$ cat src/rtl/multiplicador_seq.sv
// ---------------------------------------------------------------------------
// multiplicador_seq
// Sequential shift-add multiplier. Each accepted request multiplies two
// WIDTH-bit operands over WIDTH clock cycles, handling one multiplier bit
// per cycle (LSB first). The result is stored in a register that holds the
// last completed product.
//
// Optional feature macro: MULT_SIGNED_EN
//   Defined   -> adds the signed_op port. signed_op=1 at the accepting edge
//                selects a two's complement multiply.
//   Undefined -> only unsigned operation; no sign-handling logic exists.
//
// Ports:
//   clk           in   system clock; all state changes on its rising edge
//   reset         in   asynchronous reset, active high
//   start         in   request; accepted when the block is in IDLE or DONE
//   multiplicando in   [WIDTH-1:0] multiplicand, sampled on the accepting edge
//   multiplicador in   [WIDTH-1:0] multiplier, sampled on the accepting edge
//   signed_op     in   operand mode (only when MULT_SIGNED_EN is defined)
//   produto       out  [2*WIDTH-1:0] last completed product, registered
//   busy          out  high while a multiplication is running
//   done          out  one-cycle pulse marking a new produto value
// ---------------------------------------------------------------------------
module multiplicador_seq #(
    parameter int WIDTH = 16
) (
    input  logic                 clk,
    input  logic                 reset,
    input  logic                 start,
    input  logic [WIDTH-1:0]     multiplicando,
    input  logic [WIDTH-1:0]     multiplicador,
`ifdef MULT_SIGNED_EN
    input  logic                 signed_op,
`endif
    output logic [2*WIDTH-1:0]   produto,
    output logic                 busy,
    output logic                 done
);

    localparam int CW = (WIDTH > 1) ? $clog2(WIDTH) : 1;
    localparam logic [CW-1:0] LAST_BIT = CW'(WIDTH - 1);

    typedef enum logic [1:0] {
        IDLE = 2'd0,
        CALC = 2'd1,
        DONE = 2'd2
    } state_t;

    state_t               stateReg;
    state_t               stateNext;

    logic [2*WIDTH-1:0]   mcandReg;
    logic [WIDTH-1:0]     mplierReg;
    logic [2*WIDTH-1:0]   accReg;
    logic [CW-1:0]        bitCount;
    logic [2*WIDTH-1:0]   partial;
    logic [2*WIDTH-1:0]   sumNext;
    logic [2*WIDTH-1:0]   mcandExt;
    logic                 accept;
    logic                 lastStep;

`ifdef MULT_SIGNED_EN
    logic                 signedReg;
`endif

    // A request is only honoured when no multiplication is running.
    assign accept   = start && ((stateReg == IDLE) || (stateReg == DONE));
    assign lastStep = (stateReg == CALC) && (bitCount == LAST_BIT);

    // The multiplicand is kept 2*WIDTH wide so it can be shifted left into
    // the upper half of the product. In signed mode it is sign-extended.
`ifdef MULT_SIGNED_EN
    assign mcandExt = {{WIDTH{signed_op & multiplicando[WIDTH-1]}}, multiplicando};
`else
    assign mcandExt = {{WIDTH{1'b0}}, multiplicando};
`endif

    // One shift-add step. For a two's complement multiplier the MSB carries
    // weight -2^(WIDTH-1), so its partial product is subtracted instead of
    // added; the result stays exact modulo 2^(2*WIDTH).
    always_comb begin
        partial = mplierReg[0] ? mcandReg : '0;
        sumNext = accReg + partial;
`ifdef MULT_SIGNED_EN
        if (signedReg && (bitCount == LAST_BIT)) begin
            sumNext = accReg - partial;
        end
`endif
    end

    // State register.
    always_ff @(posedge clk or posedge reset) begin
        if (reset) begin
            stateReg <= IDLE;
        end else begin
            stateReg <= stateNext;
        end
    end

    // Next-state logic. DONE lasts one cycle, unless a new request arrives,
    // which sends the block straight back into CALC.
    always_comb begin
        stateNext = stateReg;
        case (stateReg)
            IDLE:    if (start) stateNext = CALC;
            CALC:    if (bitCount == LAST_BIT) stateNext = DONE;
            DONE:    stateNext = start ? CALC : IDLE;
            default: stateNext = IDLE;
        endcase
    end

    // Status outputs are decoded purely from the state register.
    assign busy = (stateReg == CALC);
    assign done = (stateReg == DONE);

    // Datapath. Operands are latched on the accepting edge, so later input
    // changes do not affect the multiplication in progress. produto is
    // written only on the final step; it keeps the previous result while
    // CALC runs.
    always_ff @(posedge clk or posedge reset) begin
        if (reset) begin
            mcandReg  <= '0;
            mplierReg <= '0;
            accReg    <= '0;
            bitCount  <= '0;
            produto   <= '0;
`ifdef MULT_SIGNED_EN
            signedReg <= 1'b0;
`endif
        end else if (accept) begin
            mcandReg  <= mcandExt;
            mplierReg <= multiplicador;
            accReg    <= '0;
            bitCount  <= '0;
`ifdef MULT_SIGNED_EN
            signedReg <= signed_op;
`endif
        end else if (stateReg == CALC) begin
            accReg    <= sumNext;
            mcandReg  <= mcandReg << 1;
            mplierReg <= mplierReg >> 1;
            bitCount  <= bitCount + CW'(1);
            if (lastStep) begin
                produto <= sumNext;
            end
        end
    end

endmodule

$ cat config.mk
export PLATFORM = asap7
export DESIGN_NAME = multiplicador_seq
export DESIGN_NICKNAME = d
export VERILOG_FILES = /design/src/rtl/multiplicador_seq.sv
export SDC_FILE = /design/constraint.sdc
export NUM_CORES = 1
export LEC_CHECK = 0
export ABC_AREA = 1
export CAP_MARGIN = 20
export CORE_UTILIZATION = 30
export CORNER = BC
export CTS_BUF_LIST = BUFx16f_ASAP7_75t_R
export DETAILED_ROUTE_END_ITERATION = 16
export DONT_BUFFER_PORTS = 1
export GPL_ROUTABILITY_DRIVEN = 0
export PLACE_DENSITY_LB_ADDON = 0.12
export SLEW_MARGIN = 10
export SYNTH_ARGS = -nofsm -noshare
export SYNTH_HDL_FRONTEND = slang
export SYNTH_SLANG_ARGS = --single-unit
$ cat constraint.sdc
# times in ps, capacitances in fF
create_clock -name clk -period 297 [get_ports clk]
set_clock_uncertainty 15 [all_clocks]
set_input_delay 59.4 -clock clk [delete_from_list [all_inputs] [get_ports clk]]
set_output_delay 59.4 -clock clk [all_outputs]
set_load 3 [all_outputs]
==> flow_summary.toml <==
[setup_path]
reg2reg_slack_ps = 4
rr_worst_depth = 12
critical_path_arrival_ps = 307
critPathCaptureType = "flip-flop"
crit_fanout = 8
cp.required_ps = 311
critPathKind = "flip-flop to flip-flop"
startpoint_type = "flip-flop"

[drt]
vias = 8858
vias_per_cell = 6.58
drc = 0
dr.pass1.iters = 4
wire_per_inst_um = 2.35
drt-initial-drc-count = 143
routed_wl_mm = 3.17
drt.antenna.violating_nets = 0

[run_status]
outcome = "completed"

[power]
switching_share_pct = 46.2
p_int_w = 0.00275
p_seq_share_pct = 23.2
clockPowerShare_pct = 17.0
power_w = 0.00512
p_switching_w = 0.00236
max-vdd-ir-drop_mv = 7.43
power_frac_comb_pct = 59.8
p_per_area_nw_per_um2 = 33100
power.static_leakage_nw = 83.3

[sta]
maxSlewViolCount = 0
min_period_over_period_pct = 98.8
timing.final.hold_violations = 0
whs_ps = 6.12
worstMarginPinSlew_ps = 98.6
fmax_mhz = 3410
setup_viol = 0
slew_headroom_pct = 69.2
fin_crit_ps = 293
rsz0062_at_grt = "yes"

[logic_synthesis]
postSynthCellCount = 1007
ys_warn_count = 1
ys_ff_latch = 118
seq_area_frac_synth_pct = 33.5
async_flop_share_pct = 100
synth_area_per_cell_um2 = 0.132
syn_area_um2 = 133
yosys.cell_types.count = 29
synth_ff_type = "DFFASRHQNx1"

[die]
start_util_pct = 30.5
dieArea_um2 = 533
dieHeight_um = 23.1
rows = 77
die_x_um = 23.1
core_um2 = 438
io_pins = 69

[cells_and_area]
diodes = 0
layout.nets = 1216
area_growth_pct = 15.7
drive_gt1_share_pct = 24.6

[global_route]
track_usage_pct = 7.56
grt_pass1_wl_mm = 4.82
grt_max_degree = 46
gr-total-overflow = 0
first_global_vias = 8167

[placement]
hpwl_mm = 2.50
portBuffers = 0

[min_path]
worstHoldPathType = "input port to flip-flop"
hold_path_depth = 2

[job]
max_cap_viol_count = 0

[clocking]
cts_tree = "built"
cts.clk_slew.worst_paths_ps = 9
clock_sink_count = 118
cts_root_buffer = "BUFx16f"
cts_buffers = 17
cts_max_level = 4
clk_path_buf_depth = 2
clk_latency_ps = 58
## layer usage
metal / wire length (um) / global-route usage [%] / vias up
M5: 73 / 2.04 / 0
M2: 1430 / 18.2 / 5059
M4: 198 / 2.88 / 54
M6: 0 / 0 / 0
M3: 1470 / 14.1 / 284
M7: 0 / 0 / -
M1: - / - / 3461
## path summary, 6_finish.rpt
path,startpoint,end
worst max-delay path,mplierReg[0],produto[13]
worst min-delay path,multiplicador[13],mplierReg[13]
worst max register to register,mplierReg[0],produto[13]
worst min register to register,mcandReg[31],mcandReg[31]
max in group asynchronous,reset,accReg[3]
min in group asynchronous,reset,mplierReg[3]
## cell usage after synthesis (29+ instances only)
master | instances | area (um2)
XOR2x2 | 69 | 11.1
OAI21x1 | 73 | 8.51
BUFx2 | 32 | 2.33
NAND2x1 | 100 | 8.75
NOR2x1 | 104 | 9.10
DFFASRHQNx1 | 118 | 44.7
AOI21x1 | 94 | 11.0
NOR2x2 | 51 | 7.44
INVx1 | 174 | 7.61
AO32x1 | 34 | 3.97
AO21x1 | 29 | 2.54
## sequential cells by signal, summed over array words and instances, names as in the netlist
register,count
accReg,32
mcandReg,32
produto,32
mplierReg,16
bitCount,4
stateReg,2
## layout make-up
type,instances,area [um2]
multi-input cells,667,78.0
well taps,154,4.49
flip-flops and latches,118,44.7
clock buffers,17,5.45
fillers,2217,283
inverters,185,8.34
clock inverters,15,1.09
tie cells,118,5.16
repair buffers,73,7.07
## per-stage QoR
step	setup TNS [ps]	cells	setup slack (ps)	cell area, um2	utilization (%)
final	0	1347	3.52	154	35.3
after global routing	-83.9	1347	-8.51	154	35.3
after CTS	0	1325	0.702	151	34.5
after detailed placement	0	1277	5.10	143	32.8
after global placement	0	1277	7.19	143	32.8
after floorplan	0	1124	4.00	139	-
## power by group through the flow
| stage | clock network (W) | logic (W) | registers (W) |
|---|---|---|---|
| 3_3_place_gp | 0 | 0.00295 | 0.00119 |
| 6_report | 0.000871 | 0.00306 | 0.00119 |
| 5_1_grt | 0.000912 | 0.00322 | 0.00120 |
| 4_1_cts | 0.000890 | 0.00297 | 0.00118 |
| 2_1_floorplan | 0 | 0.00263 | 0.00117 |
| 3_5_place_dp | 0 | 0.00294 | 0.00119 |
## worst max-delay path: stages, from the launching register on
cell and delay [ps]:
DFFASRHQNx1 50, BUFx6f 23, BUFx12f 18, NOR2x2 15, XOR2x2 36, NAND2x2 11, NOR2x1 12, NAND2x1 11
NOR2x2 12, NOR2x1 12, XOR2x1 24, NOR2x1 10, AO21x1 13
## logic make-up after synthesis
group / after synthesis / share of synthesized area, %
buffers and inverters: 221 / 8.64
other: 1 / 0.0328
DFF: 118 / 33.5
xor gates and xnor gates: 72 / 8.68
adders and majority gates: 1 / 0.153
and+or+nand+nor: 330 / 25.8
AOI/OAI and AO/OA: 264 / 23.2
## timing repair
| action | CTS | global route |
|---|---|---|
| gates resized for setup | 0 | 22 |
| hold buffers | 13 | 0 |
| endpoints found under the setup margin | 1 | 45 |
| setup buffers | 3 | 22 |
| pin swaps | 3 | 40 |
| hold endpoints to repair | 42 | 0 |
## placed cells by master (no fill, tap or decap), types with 2 or more instances in the layout
cell type / instances
BUFx6f: 7
AO221x1: 22
INVx5: 2
OAI21x1: 73
NOR3x1: 3
INVx3: 6
NAND2x2: 32
NOR2x1: 94
BUFx2: 13
NOR2x2: 61
BUFx3: 50
AND2x4: 2
INVx2: 18
INVx1: 171
INVx4: 3
NAND2x1: 94
AND2x2: 8
XOR2x1: 2
NAND3x1: 10
DFFASRHQNx1: 118
OAI22x1: 8
BUFx16f: 17
AO21x1: 29
AOI21x1: 94
BUFx12f: 2
AND3x1: 26
AO22x1: 2
XOR2x2: 69
TIEHIx1: 118
AO32x1: 34
Note: power is estimated with default switching activity, not from simulation.
